## src/rtl/scan_display_mux_if.sv

```systemverilog
// Bus between the BCD sources / display hardware and the scan driver.
//   master : drives digits_in, digit_en, lz_blank; observes the display outputs
//   slave  : the scan driver itself
interface scan_display_mux_if #(
    parameter int unsigned NUM_DIGITS = 4,
    parameter int unsigned DIG_W      = 4
);
    localparam int unsigned IDX_W = $clog2(NUM_DIGITS);

    logic [NUM_DIGITS*DIG_W-1:0] digits_in;
    logic [NUM_DIGITS-1:0]       digit_en;
    logic                        lz_blank;
    logic [DIG_W-1:0]            code_out;
    logic [NUM_DIGITS-1:0]       digit_sel;
    logic [IDX_W-1:0]            digit_idx;
    logic                        frame_start;

    modport master (
        output digits_in, digit_en, lz_blank,
        input  code_out, digit_sel, digit_idx, frame_start
    );

    modport slave (
        input  digits_in, digit_en, lz_blank,
        output code_out, digit_sel, digit_idx, frame_start
    );
endinterface

```

## src/rtl/scan_display_mux.sv

```systemverilog
// Time-multiplexed multi-digit 7-segment scan driver.
// Each enabled digit gets a slot of SCAN_DIV cycles: BLANK_CYC cycles with all
// digits off (anti-ghosting), then the digit is driven. Inputs are snapshotted
// once per frame so a frame never mixes old and new values.
// Ports:
//   clk   - rising-edge clock
//   reset - asynchronous active-high reset
//   bus   - slave modport: digits_in/digit_en/lz_blank in,
//           code_out/digit_sel/digit_idx/frame_start out (all registered)
module scan_display_mux #(
    parameter int unsigned NUM_DIGITS     = 4,
    parameter int unsigned DIG_W          = 4,
    parameter int unsigned SCAN_DIV       = 1000,
    parameter int unsigned BLANK_CYC      = 16,
    parameter int unsigned SEL_ACTIVE_LOW = 1
) (
    input  logic                  clk,
    input  logic                  reset,
    scan_display_mux_if.slave     bus
);
    localparam int unsigned IDX_W = $clog2(NUM_DIGITS);
    localparam int unsigned PS_W  = (SCAN_DIV > 1) ? $clog2(SCAN_DIV) : 1;
    localparam int unsigned DW    = NUM_DIGITS * DIG_W;
    // Value of digit_sel with every digit off
    localparam logic [NUM_DIGITS-1:0] SEL_OFF = {NUM_DIGITS{SEL_ACTIVE_LOW != 0}};

    typedef enum logic [1:0] {IDLE, BLANK, SHOW} state_t;

    state_t                state;
    logic [PS_W-1:0]       prescaler;
    logic [DW-1:0]         sh_digits;
    logic [NUM_DIGITS-1:0] sh_en;
    logic                  sh_lz;

    logic                  next_found;
    logic [IDX_W-1:0]      next_up;
    logic [IDX_W-1:0]      cap_idx;
    logic                  frame_wrap;
    logic [IDX_W-1:0]      end_idx;
    logic [DW-1:0]         end_digits;
    logic [NUM_DIGITS-1:0] end_en;
    logic                  end_lz;
    logic                  slot_end;
    logic                  blank_done;

    // Lowest set bit of an enable mask, 0 when empty
    function automatic logic [IDX_W-1:0] lowest(input logic [NUM_DIGITS-1:0] m);
        logic [IDX_W-1:0] r;
        r = '0;
        for (int j = int'(NUM_DIGITS) - 1; j >= 0; j--) begin
            if (m[j]) r = IDX_W'(j);
        end
        return r;
    endfunction

    function automatic logic [DIG_W-1:0] code_of(input logic [DW-1:0] d,
                                                 input logic [IDX_W-1:0] i);
        return d[32'(i)*DIG_W +: DIG_W];
    endfunction

    // Drive pattern for slot i: off when the digit is disabled or is a
    // suppressed leading zero (all digits from i upward are zero)
    function automatic logic [NUM_DIGITS-1:0] sel_of(input logic [DW-1:0]         d,
                                                     input logic [NUM_DIGITS-1:0] en,
                                                     input logic                  lz,
                                                     input logic [IDX_W-1:0]      i);
        logic [NUM_DIGITS-1:0] raw;
        logic                  upper_zero;
        raw        = '0;
        upper_zero = 1'b1;
        for (int unsigned j = 0; j < NUM_DIGITS; j++) begin
            if (j >= 32'(i) && d[j*DIG_W +: DIG_W] != '0) upper_zero = 1'b0;
        end
        if (en[i] && !(lz && i != '0 && upper_zero)) raw[i] = 1'b1;
        return raw ^ SEL_OFF;
    endfunction

    // Next enabled slot above the current one; none found means frame boundary
    always_comb begin
        next_found = 1'b0;
        next_up    = '0;
        for (int j = int'(NUM_DIGITS) - 1; j >= 0; j--) begin
            if (j > int'(bus.digit_idx) && sh_en[j]) begin
                next_found = 1'b1;
                next_up    = IDX_W'(j);
            end
        end
    end

    // Slot-end values, taking a fresh snapshot at a frame boundary
    always_comb begin
        cap_idx    = lowest(bus.digit_en);
        frame_wrap = !next_found;
        end_idx    = frame_wrap ? cap_idx       : next_up;
        end_digits = frame_wrap ? bus.digits_in : sh_digits;
        end_en     = frame_wrap ? bus.digit_en  : sh_en;
        end_lz     = frame_wrap ? bus.lz_blank  : sh_lz;
        slot_end   = (prescaler == PS_W'(SCAN_DIV - 1));
        blank_done = (BLANK_CYC != 0) && (prescaler == PS_W'(BLANK_CYC - 1));
    end

    // Scan FSM, prescaler, snapshot and registered outputs
    always_ff @(posedge clk or posedge reset) begin
        if (reset) begin
            state           <= IDLE;
            prescaler       <= '0;
            sh_digits       <= '0;
            sh_en           <= '0;
            sh_lz           <= 1'b0;
            bus.digit_idx   <= '0;
            bus.code_out    <= '0;
            bus.digit_sel   <= SEL_OFF;
            bus.frame_start <= 1'b0;
        end else begin
            bus.frame_start <= 1'b0;
            case (state)
                IDLE: begin
                    sh_digits       <= bus.digits_in;
                    sh_en           <= bus.digit_en;
                    sh_lz           <= bus.lz_blank;
                    bus.digit_idx   <= cap_idx;
                    prescaler       <= '0;
                    bus.frame_start <= 1'b1;
                    if (BLANK_CYC == 0) begin
                        state         <= SHOW;
                        bus.code_out  <= code_of(bus.digits_in, cap_idx);
                        bus.digit_sel <= sel_of(bus.digits_in, bus.digit_en,
                                                bus.lz_blank, cap_idx);
                    end else begin
                        state         <= BLANK;
                        bus.code_out  <= '0;
                        bus.digit_sel <= SEL_OFF;
                    end
                end
                BLANK, SHOW: begin
                    if (slot_end) begin
                        prescaler     <= '0;
                        bus.digit_idx <= end_idx;
                        if (frame_wrap) begin
                            sh_digits       <= bus.digits_in;
                            sh_en           <= bus.digit_en;
                            sh_lz           <= bus.lz_blank;
                            bus.frame_start <= 1'b1;
                        end
                        if (BLANK_CYC == 0) begin
                            state         <= SHOW;
                            bus.code_out  <= code_of(end_digits, end_idx);
                            bus.digit_sel <= sel_of(end_digits, end_en, end_lz, end_idx);
                        end else begin
                            state         <= BLANK;
                            bus.code_out  <= '0;
                            bus.digit_sel <= SEL_OFF;
                        end
                    end else begin
                        prescaler <= prescaler + 1'b1;
                        if (state == BLANK && blank_done) begin
                            state         <= SHOW;
                            bus.code_out  <= code_of(sh_digits, bus.digit_idx);
                            bus.digit_sel <= sel_of(sh_digits, sh_en, sh_lz, bus.digit_idx);
                        end
                    end
                end
                default: state <= IDLE;
            endcase
        end
    end
endmodule
```

## src/flat_wrapper.sv

```systemverilog
// flat-port wrapper written by rule: the top's interface ports become plain ports
module scan_display_mux_flat 
#(
    parameter int unsigned NUM_DIGITS     = 4,
    parameter int unsigned DIG_W          = 4,
    parameter int unsigned SCAN_DIV       = 1000,
    parameter int unsigned BLANK_CYC      = 16,
    parameter int unsigned SEL_ACTIVE_LOW = 1
)
  (clk, reset, bus_digits_in, bus_digit_en, bus_lz_blank, bus_code_out, bus_digit_sel, bus_digit_idx, bus_frame_start);
  scan_display_mux_if #(.NUM_DIGITS(NUM_DIGITS), .DIG_W(DIG_W)) bus_i ();
  input  logic clk;
  input  logic reset;
  input wire logic [$bits(bus_i.digits_in)-1:0] bus_digits_in;
  input wire logic [$bits(bus_i.digit_en)-1:0] bus_digit_en;
  input wire logic [$bits(bus_i.lz_blank)-1:0] bus_lz_blank;
  output wire logic [$bits(bus_i.code_out)-1:0] bus_code_out;
  output wire logic [$bits(bus_i.digit_sel)-1:0] bus_digit_sel;
  output wire logic [$bits(bus_i.digit_idx)-1:0] bus_digit_idx;
  output wire logic [$bits(bus_i.frame_start)-1:0] bus_frame_start;
  assign bus_i.digits_in = bus_digits_in;
  assign bus_i.digit_en = bus_digit_en;
  assign bus_i.lz_blank = bus_lz_blank;
  assign bus_code_out = bus_i.code_out;
  assign bus_digit_sel = bus_i.digit_sel;
  assign bus_digit_idx = bus_i.digit_idx;
  assign bus_frame_start = bus_i.frame_start;
  scan_display_mux #(.NUM_DIGITS(NUM_DIGITS), .DIG_W(DIG_W), .SCAN_DIV(SCAN_DIV), .BLANK_CYC(BLANK_CYC), .SEL_ACTIVE_LOW(SEL_ACTIVE_LOW)) u_core (.clk(clk), .reset(reset), .bus(bus_i));
endmodule
```

## config.mk

```make
export PLATFORM = asap7
export DESIGN_NAME = scan_display_mux_flat
export DESIGN_NICKNAME = d
export VERILOG_FILES = /design/src/rtl/scan_display_mux_if.sv /design/src/rtl/scan_display_mux.sv /design/src/flat_wrapper.sv
export SDC_FILE = /design/constraint.sdc
export NUM_CORES = 1
export LEC_CHECK = 0
export BUFFER_PORTS_ARGS = -buffer_cell BUFx2_ASAP7_75t_R
export CORE_UTILIZATION = 25
export CORNER = BC
export CTS_CLUSTER_DIAMETER = 20
export DETAILED_ROUTE_END_ITERATION = 10
export PLACE_DENSITY = 0.46
export SLEW_MARGIN = 25
export SYNTH_ARGS = -nofsm -noshare
export SYNTH_HDL_FRONTEND = slang
export SYNTH_SLANG_ARGS = --single-unit
```

## constraint.sdc

```tcl
# times in ps, capacitances in fF
create_clock -name clk -period 200 [get_ports clk]
set_input_delay 10 -clock clk [delete_from_list [all_inputs] [get_ports clk]]
set_output_delay 10 -clock clk [all_outputs]
set_load 5 [all_outputs]
```

==> results of run 1 <==
stage by stage:
stage / worst slack [ps] / setup TNS [ps]
after floorplan: -13.3 / -314
after global placement: 6.57 / 0
after detailed placement: 4.38 / 0
after CTS: 1.67 / 0
after global routing: -4.95 / -61.4
final: 2.77 / 0
power by group through the flow:
stage / registers (mW) / logic, mW / clock network (mW)
final: 0.273 / 0.109 / 0.195
after global routing: 0.274 / 0.115 / 0.206
after CTS: 0.274 / 0.109 / 0.198
after detailed placement: 0.281 / 0.0955 / 0
after global placement: 0.281 / 0.0949 / 0
after floorplan: 0.279 / 0.0689 / 0
cells by family (layout without fill, tap and decap cells):
family | count (synthesis) | after routing | share of synthesized area [%]
AND/OR/NAND/NOR | 53 | 53 | 13.7
buffers and inverters | 66 | 155 | 9.87
flip-flops | 44 | 44 | 45.7
other | 1 | 44 | 0.120
AO/OA/AOI/OAI | 91 | 91 | 28.9
XOR/XNOR | 4 | 4 | 1.76
state kept, by name, summed over array words and instances, names as in the netlist:
register,count
u_core.bus.code_out,4
u_core.bus.digit_idx,2
u_core.bus.digit_sel,4
u_core.bus.frame_start,1
u_core.prescaler,10
u_core.sh_digits,16
u_core.sh_en,4
u_core.sh_lz,1
u_core.state,2
layout make-up:
cell class / instances / area share (%)
tie cells: 44 / 4.00
repair buffers: 97 / 16.0
well taps: 88 / 5.34
multi-input cells: 148 / 33.7
clock inverters: 3 / 0.576
inverters: 50 / 4.58
clock buffers: 5 / 1.06
flip-flops and latches: 44 / 34.7
worst max-delay path: stages (launching register included):
cell and delay (ps):
DFFASRHQNx1 45, OR4x1 30, OR5x1 37, AOI21x1 19
OAI21x1 18, BUFx3 24, AOI21x1 10
metal layers:
metal  GRT usage [%]  vias up  routed length (µm)
M3              9.14       87                 338
M6                 0        0                   0
M1                 -     1102                   -
M5              1.50        0                  22
M7                 0        -                   0
M4              1.38       17                  42
M2              12.8     1554                 373
placed cells by master, fill, tap and decap left out, types with 2 or more instances in the layout:
master       netlist  final
INVx4              0      2
BUFx2             11     65
NOR2x1             6      5
OAI21x1           12     12
AND3x1             3      3
TIEHIx1            1     44
OA211x2           30     30
OR2x2              3      3
OR4x1              5      5
BUFx4              0      5
NAND2x1           15     15
OR3x1              4      4
XOR2x2             4      4
AND4x1             4      4
DFFASRHQNx1       44     44
BUFx3              2     29
AO21x1             8      8
AND5x1             4      4
AND2x2             7      7
INVx1             50     49
BUFx6f             3      3
OA22x2             4      4
OA21x2             8      8
AOI21x1           24     24
final timing paths:
path	start	to	cells after the start
min	reset	u_core.bus.code_out[2]$_DFFE_PP0P_	3
max	u_core.prescaler[7]$_DFFE_PP0P_	u_core.sh_digits[2]$_DFFE_PP0P_	6
max in group asynchronous	reset	u_core.sh_en[2]$_DFFE_PP0P_	4
max reg2reg	u_core.prescaler[7]$_DFFE_PP0P_	u_core.sh_digits[2]$_DFFE_PP0P_	6
min reg2reg	u_core.bus.code_out[3]$_DFFE_PP0P_	u_core.bus.code_out[3]$_DFFE_PP0P_	1
min in group clk	bus_digits_in[14]	u_core.sh_digits[14]$_DFFE_PP0P_	5
what timing repair did:
item | in CTS | in global routing
hold endpoints to repair | 32 | 1
setup endpoints to repair | 0 | 19
setup buffers | 0 | 1
hold buffers | 31 | 1
resized for setup | 0 | 1
==> flow_summary.ini, run 1 <==
[synth]
postSynthCellCount = 259
ys_types = 29
synthTopCellsByArea = DFFASRHQNx1 (46%), OA211x2 (9.6%), AOI21x1 (7.7%)
synth_flop_cell = DFFASRHQNx1
async_flop_share_pct = 100
netlist_area_um2 = 36.5
yosysWarnings = 1
synth.avg_cell_area_um2 = 0.141
synth-seq-area-share_pct = 45.7
yosysTopAreaCell = DFFASRHQNx1
yosysTopAreaCellShare_pct = 45.7
synth_commonest_cells = INVx1 (50), DFFASRHQNx1 (44), OA211x2 (30), AOI21x1 (24), NAND2x1 (15)
synth_most_common_cell = INVx1
synth_seq_cells = 44

[finish]
nets = 413
final_cell_count_no_fill = 479
seqCellArea_um2 = 16.7
fillers = 725
diodes = 0
syn_to_final_growth_pct = 31.8
final_util_pct = 33.6
multiInputGateArea_um2 = 16.2
drive_above_1_share_pct = 41.9
fin_area_um2 = 48.1

[power_and_ir_drop]
leakage_nw = 25.5
p_comb_share_pct = 18.8
ir_drop_mv = 3.26
p_int_uw = 380
power_density_nw_per_um2 = 12000
total_power_uw = 577
power_switching_uw = 196
p_clk_share_pct = 33.8
p_sw_share_pct = 34.1
seqPwrFrac_pct = 47.4

[critical_path]
worst_setup_path_end_kind = flop
critPathRequiredTime_ps = 233
criticalPathCategory = flop to flop
arrival_ps = 230
crit_fanout = 7
rrSetupSlack_ps = 3
startpoint_type = flop

[sta]
finalCriticalPeriod_ps = 197
slew_headroom_pct = 66.6
finalHoldViolations = 2
fin_skew_ps = 4.10
min_period_over_period_pct = 98.6
fmax_mhz = 5070
slew_violations = 0
grt_setup_unrepaired = yes
worstMarginPinSlew_ps = 107
whs_ps = -0.0187
setup-violations-final = 0

[cts]
root_buffer = BUFx4
clock_path_buffers = 2
ctsHtreeMaxLevel = 2
cts.clk_slew.worst_paths_ps = 20
cts_tree = done
worstSkewPairLatency_ps = 45
cts.sinks = 44
cts_made_buffers = 5

[route]
ant_nets = 0
drtIter0Drc = 56
num_vias = 2760
post-route-drc-count = 0
drt_pass1_iterations = 3
vias_per_cell = 5.76
wire_per_inst_um = 1.62
wirelength_um = 777

[global_routing]
grt_overflow = 0
grt_pass1_wl_um = 1280
grt_pass1_vias = 2573
track_usage_pct = 5.06
grt_max_degree = 24

[floorplan]
die_h_um = 14.1
coreArea_um2 = 143
io_pins = 34
die_w_um = 14.1
die_area_um2 = 198
rows = 44
start_util_pct = 25.5

[placed_design]
place.gp.congestion = 0.526
dpl-instance-area_um2 = 44.9
place_inst = 438
dp_hpwl_um = 607
port-buffer-count = 33

[worst_hold_path]
hold_class = input port to asynchronous set/reset pin

[run]
max-cap-violations = 0

[outcome]
status = finished, violations left
violations = negative hold slack
Note: power is estimated with default switching activity, not from simulation.
==> run 2: changes to the inputs <==
- REMOVE_ABC_BUFFERS: unset -> 1
==> flow_summary.ini, run 2 (same netlist as run 1, synthesis figures left out) <==
[critical_path]
startpoint_type = flop
criticalPathCategory = flop to flop
crit_buf_inv = 1
worst_setup_path_end_kind = flop
cp.depth = 6
cp_common_cell = AOI21x1
crit_fanout = 4
critPathRequiredTime_ps = 230
path_cells = OR4x1 -> OR5x1 -> AOI21x1 -> OAI21x1 -> BUFx3 -> AOI21x1
critPathMaxStageDelay_ps = 45
path_delay_family = simple AND/OR/NAND/NOR gates
cp_slowest_cell = DFFASRHQNx1
arrival_ps = 228
r2r_cells = 6

[placed_design]
dp_hpwl_um = 593
port-buffer-count = 33
place.gp.congestion = 0.547
place_inst = 438

[finish]
final_cell_count_no_fill = 480
fillers = 741
nets = 414
drive_above_1_share_pct = 41.6
final_common_cell = BUFx2
final_util_pct = 33.7
syn_to_final_growth_pct = 32.0
regMostFlops = u_core.sh_digits
layout_common_cells = BUFx2 (67), INVx1 (50), DFFASRHQNx1 (44), TIEHIx1 (44), OA211x2 (30)
diodes = 0
largest_reg_flops = 16
reg.largest.list = u_core.sh_digits: 16 flops, u_core.prescaler: 10 flops

[route]
post-route-drc-count = 0
wire_per_inst_um = 1.59
ant_nets = 0
drt_pass1_iterations = 3
m4_length_um = 42
wl_m2_um = 356
wl_m3_um = 340
vias_per_cell = 5.85
drtIter0Drc = 92
wirelength_um = 763
num_vias = 2807
routed.top_layer = M5

[sta]
slew_violations = 0
finalHoldViolations = 0
setup-violations-final = 0
min_period_over_period_pct = 99.0
fmax_mhz = 5050
worstMarginPinSlew_ps = 126
grt_setup_unrepaired = yes
finalCriticalPeriod_ps = 198
fin_setup_tns_ps = 0
fin_skew_ps = 3.75
slew_headroom_pct = 60.6

[cts]
worstSkewPairLatency_ps = 45
cts.clk_slew.worst_paths_ps = 23
cts.sinks = 44
ctsHtreeMaxLevel = 2
cts_made_buffers = 5
root_buffer = BUFx4
cts_tree = done
clock_path_buffers = 2

[floorplan]
die_w_um = 14.1
io_pins = 34
die_h_um = 14.1
rows = 44
coreArea_um2 = 143
die_area_um2 = 198
start_util_pct = 25.5

[worst_hold_path]
hold_class = input port to flop
hold_depth = 5

[outcome]
status = finished, final reports clean

[power_and_ir_drop]
power_density_nw_per_um2 = 12100
ir_drop_mv = 2.99
leakage_nw = 25.5

[run]
max-cap-violations = 0

[global_routing]
grt_max_degree = 24
grt_pass1_vias = 2621
track_usage_pct = 4.96
grt_pass1_wl_um = 1260
grt_overflow = 0
## run 2: changes by cell type in the layout (fill, tap and decap cells not counted), sizes merged
cell  change
BUF       +1
## run 2: area by class of cell
cell class | instances | area, µm² | area share [%]
multi-input cells | 148 | 16.2 | 33.5
well taps | 88 | 2.57 | 5.33
inverters | 50 | 2.19 | 4.54
tie cells | 44 | 1.92 | 4.00
clock buffers | 5 | 0.510 | 1.06
repair buffers | 98 | 7.83 | 16.3
clock inverters | 3 | 0.306 | 0.636
flip-flops and latches | 44 | 16.7 | 34.6
## run 2: final timing paths
| check | from | end | slack (ps) |
|---|---|---|---|
| max | u_core.prescaler[7]$_DFFE_PP0P_ | u_core.sh_digits[3]$_DFFE_PP0P_ | 2 |
| min | bus_digits_in[7] | u_core.sh_digits[7]$_DFFE_PP0P_ | 0.5 |
| max reg2reg | u_core.prescaler[7]$_DFFE_PP0P_ | u_core.sh_digits[3]$_DFFE_PP0P_ | 2 |
| min reg2reg | u_core.bus.code_out[2]$_DFFE_PP0P_ | u_core.bus.code_out[2]$_DFFE_PP0P_ | 38 |
| max in group asynchronous | reset | u_core.sh_en[2]$_DFFE_PP0P_ | 131 |
| min in group asynchronous | reset | u_core.sh_digits[1]$_DFFE_PP0P_ | 1 |
## run 2: worst min-delay path, delay by kind of cell
family / cells / cell delay [ps]
buffers and inverters: 3 / 27
AOI/OAI and AO/OA: 2 / 23
## run 2: timing repair
| item | in CTS | in global routing |
|---|---|---|
| gates resized for setup | 0 | 0 |
| setup endpoints to repair | 0 | 22 |
| setup buffers | 0 | 0 |
| hold buffers | 34 | 0 |
| hold endpoints to repair | 32 | 0 |
## run 2: metrics by stage
stage	instance area, µm²	total power, mW	hold WS [ps]	setup slack, ps
6_report	48.2	0.583	0.451	2.01
5_1_grt	48.2	0.602	0.840	-6.03
4_1_cts	48.2	0.588	0.117	0.163
3_5_place_dp	44.9	0.377	33.8	3.94
3_3_place_gp	44.9	0.376	33.4	5.86
2_1_floorplan	36.9	0.345	17.3	-103
## run 2: power breakdown
group | internal [mW] | switching, mW
clock | 0.0730 | 0.126
sequential | 0.259 | 0.0137
combinational | 0.0510 | 0.0592
total | 0.383 | 0.199
## run 2: metal layers
| metal | global-route usage (%) | vias to the layer above |
|---|---|---|
| M1 | - | 1104 |
| M2 | 12.5 | 1591 |
| M3 | 8.84 | 90 |
| M4 | 1.30 | 22 |
| M5 | 1.71 | 0 |
| M6 | 0 | 0 |
| M7 | 0 | - |
==> run 3: changes to the inputs <==
- ABC_AREA: unset -> 0
- CORE_UTILIZATION: 25 -> 35
- PLACE_DENSITY: 0.46 -> 0.58
- RECOVER_POWER: unset -> 50
==> flow_summary.ini, run 3 (same netlist as run 1, synthesis figures left out) <==
[outcome]
status = finished, violations left
violations = negative hold slack

[global_routing]
grt_pass1_wl_um = 1210
track_usage_pct = 6.20
grt-busiest-layer = M2
grt_overflow = 0
grt_max_degree = 23
use_m3_pct = 12.4
grt_pass1_vias = 2647
m2_usage_pct = 14.2
grt_util_m4_pct = 1.71

[cts]
ctsHtreeMaxLevel = 2
root_buffer = BUFx2
worstSkewPairLatency_ps = 41
cts.sinks = 44
cts_made_buffers = 5
cts_tree = done
clock_path_buffers = 2
cts.clk_slew.worst_paths_ps = 30

[sta]
grt_setup_unrepaired = yes
slew_headroom_pct = 65.3
whs_ps = -0.435
min_period_over_period_pct = 98.9
fin_setup_tns_ps = 0
slew_violations = 0
finalCriticalPeriod_ps = 198
worstMarginPinSlew_ps = 111
finalHoldViolations = 1
setup-violations-final = 0
fin_skew_ps = 3.85
fmax_mhz = 5060

[floorplan]
coreArea_um2 = 101
rows = 37
start_util_pct = 36.0
die_area_um2 = 149
die_w_um = 12.2
io_pins = 34
die_h_um = 12.2

[route]
vias_per_cell = 5.95
ant_nets = 0
wire_per_inst_um = 1.52
m4_length_um = 43
post-route-drc-count = 0
drt_pass1_iterations = 4
num_vias = 2766
drtIter0Drc = 31
wl_m3_um = 346
wl_m2_um = 293
wirelength_um = 709

[finish]
seqCellArea_um2 = 16.7
final_common_cell = BUFx2
layout_common_cells = BUFx2 (71), INVx1 (49), DFFASRHQNx1 (44), TIEHIx1 (44), OA211x2 (30)
largest_reg_flops = 16
regMostFlops = u_core.sh_digits
drive_above_1_share_pct = 41.7
reg.largest.list = u_core.sh_digits: 16 flops, u_core.prescaler: 10 flops
fin_area_um2 = 47.7
diodes = 0
syn_to_final_growth_pct = 30.7
fillers = 578
nets = 413
multiInputGateArea_um2 = 16.2

[critical_path]
r2r_cells = 6
crit_start = u_core.prescaler[7]$_DFFE_PP0P_
crit_fanout = 22
critPathRequiredTime_ps = 237
worst_setup_path_end_kind = flop
startpoint_type = flop
arrival_ps = 235
criticalPathCategory = flop to flop
r2r_start = u_core.prescaler[7]$_DFFE_PP0P_

[run]
max-cap-violations = 0

[power_and_ir_drop]
power_density_nw_per_um2 = 11900
ir_drop_mv = 3.87
leakage_nw = 25.6

[placed_design]
place.gp.congestion = 0.533
dp_hpwl_um = 542
dpl-instance-area_um2 = 44.5
port-buffer-count = 33

[worst_hold_path]
hold_class = input port to asynchronous set/reset pin
-- run 3: changes by cell type in the layout (fill, tap and decap cells not counted), sizes merged --
cell | before | now
INV | 53 | 51
BUF | 103 | 104
-- run 3: stage by stage --
stage               power (mW)  util [%]  hold WS [ps]  setup WS [ps]  instances
global route             0.587      47.0        0.0497          -5.07        465
finish                   0.565      47.0        -0.435           2.23        465
floorplan                0.345         -          17.3           -103        286
CTS                      0.569      46.4          1.21           2.79        458
global placement         0.376      43.9          32.9           8.38        425
detailed placement       0.376      43.9          32.7           7.45        425
-- run 3: power breakdown --
group          internal [mW]  switching (mW)
logic                 0.0493          0.0591
registers              0.259          0.0127
clock network         0.0770           0.108
total                  0.386           0.180
-- run 3: layout make-up --
cell class	instances	area share (%)
flip-flops and latches	44	35.0
inverters	50	4.62
well taps	74	4.52
tie cells	44	4.04
repair buffers	97	16.2
multi-input cells	148	34.1
clock inverters	1	0.153
clock buffers	7	1.41
-- run 3: what timing repair did --
item                                    4_1_cts  5_1_grt
hold endpoints to repair                     33        6
gates resized for setup                       0        3
endpoints found under the setup margin        0       32
hold buffers                                 25        6
setup buffers                                 0        2
-- run 3: critical path, cell delays in order (launching register included) --
cell and delay [ps]:
DFFASRHQNx1 47, OR4x1 30, OR5x1 39, AOI21x1 16
BUFx3 28, OA211x2 25, AOI21x1 7
-- run 3: path summary, 6_finish.rpt --
path | end | slack (ps)
max in group asynchronous | u_core.bus.frame_start$_DFF_PP0_ | 125
worst min-delay path | u_core.bus.code_out[2]$_DFFE_PP0P_ | -0.4
worst max-delay path | u_core.sh_digits[13]$_DFFE_PP0P_ | 2
worst max register to register | u_core.sh_digits[13]$_DFFE_PP0P_ | 2
min in group clk | u_core.sh_digits[4]$_DFFE_PP0P_ | 3
worst min register to register | u_core.bus.code_out[1]$_DFFE_PP0P_ | 39
-- run 3: metal layers --
metal	up-vias	share of wire [%]
M1	1102	-
M2	1525	41
M3	119	49
M4	20	6.1
M5	0	3.5
M6	0	0
M7	-	0
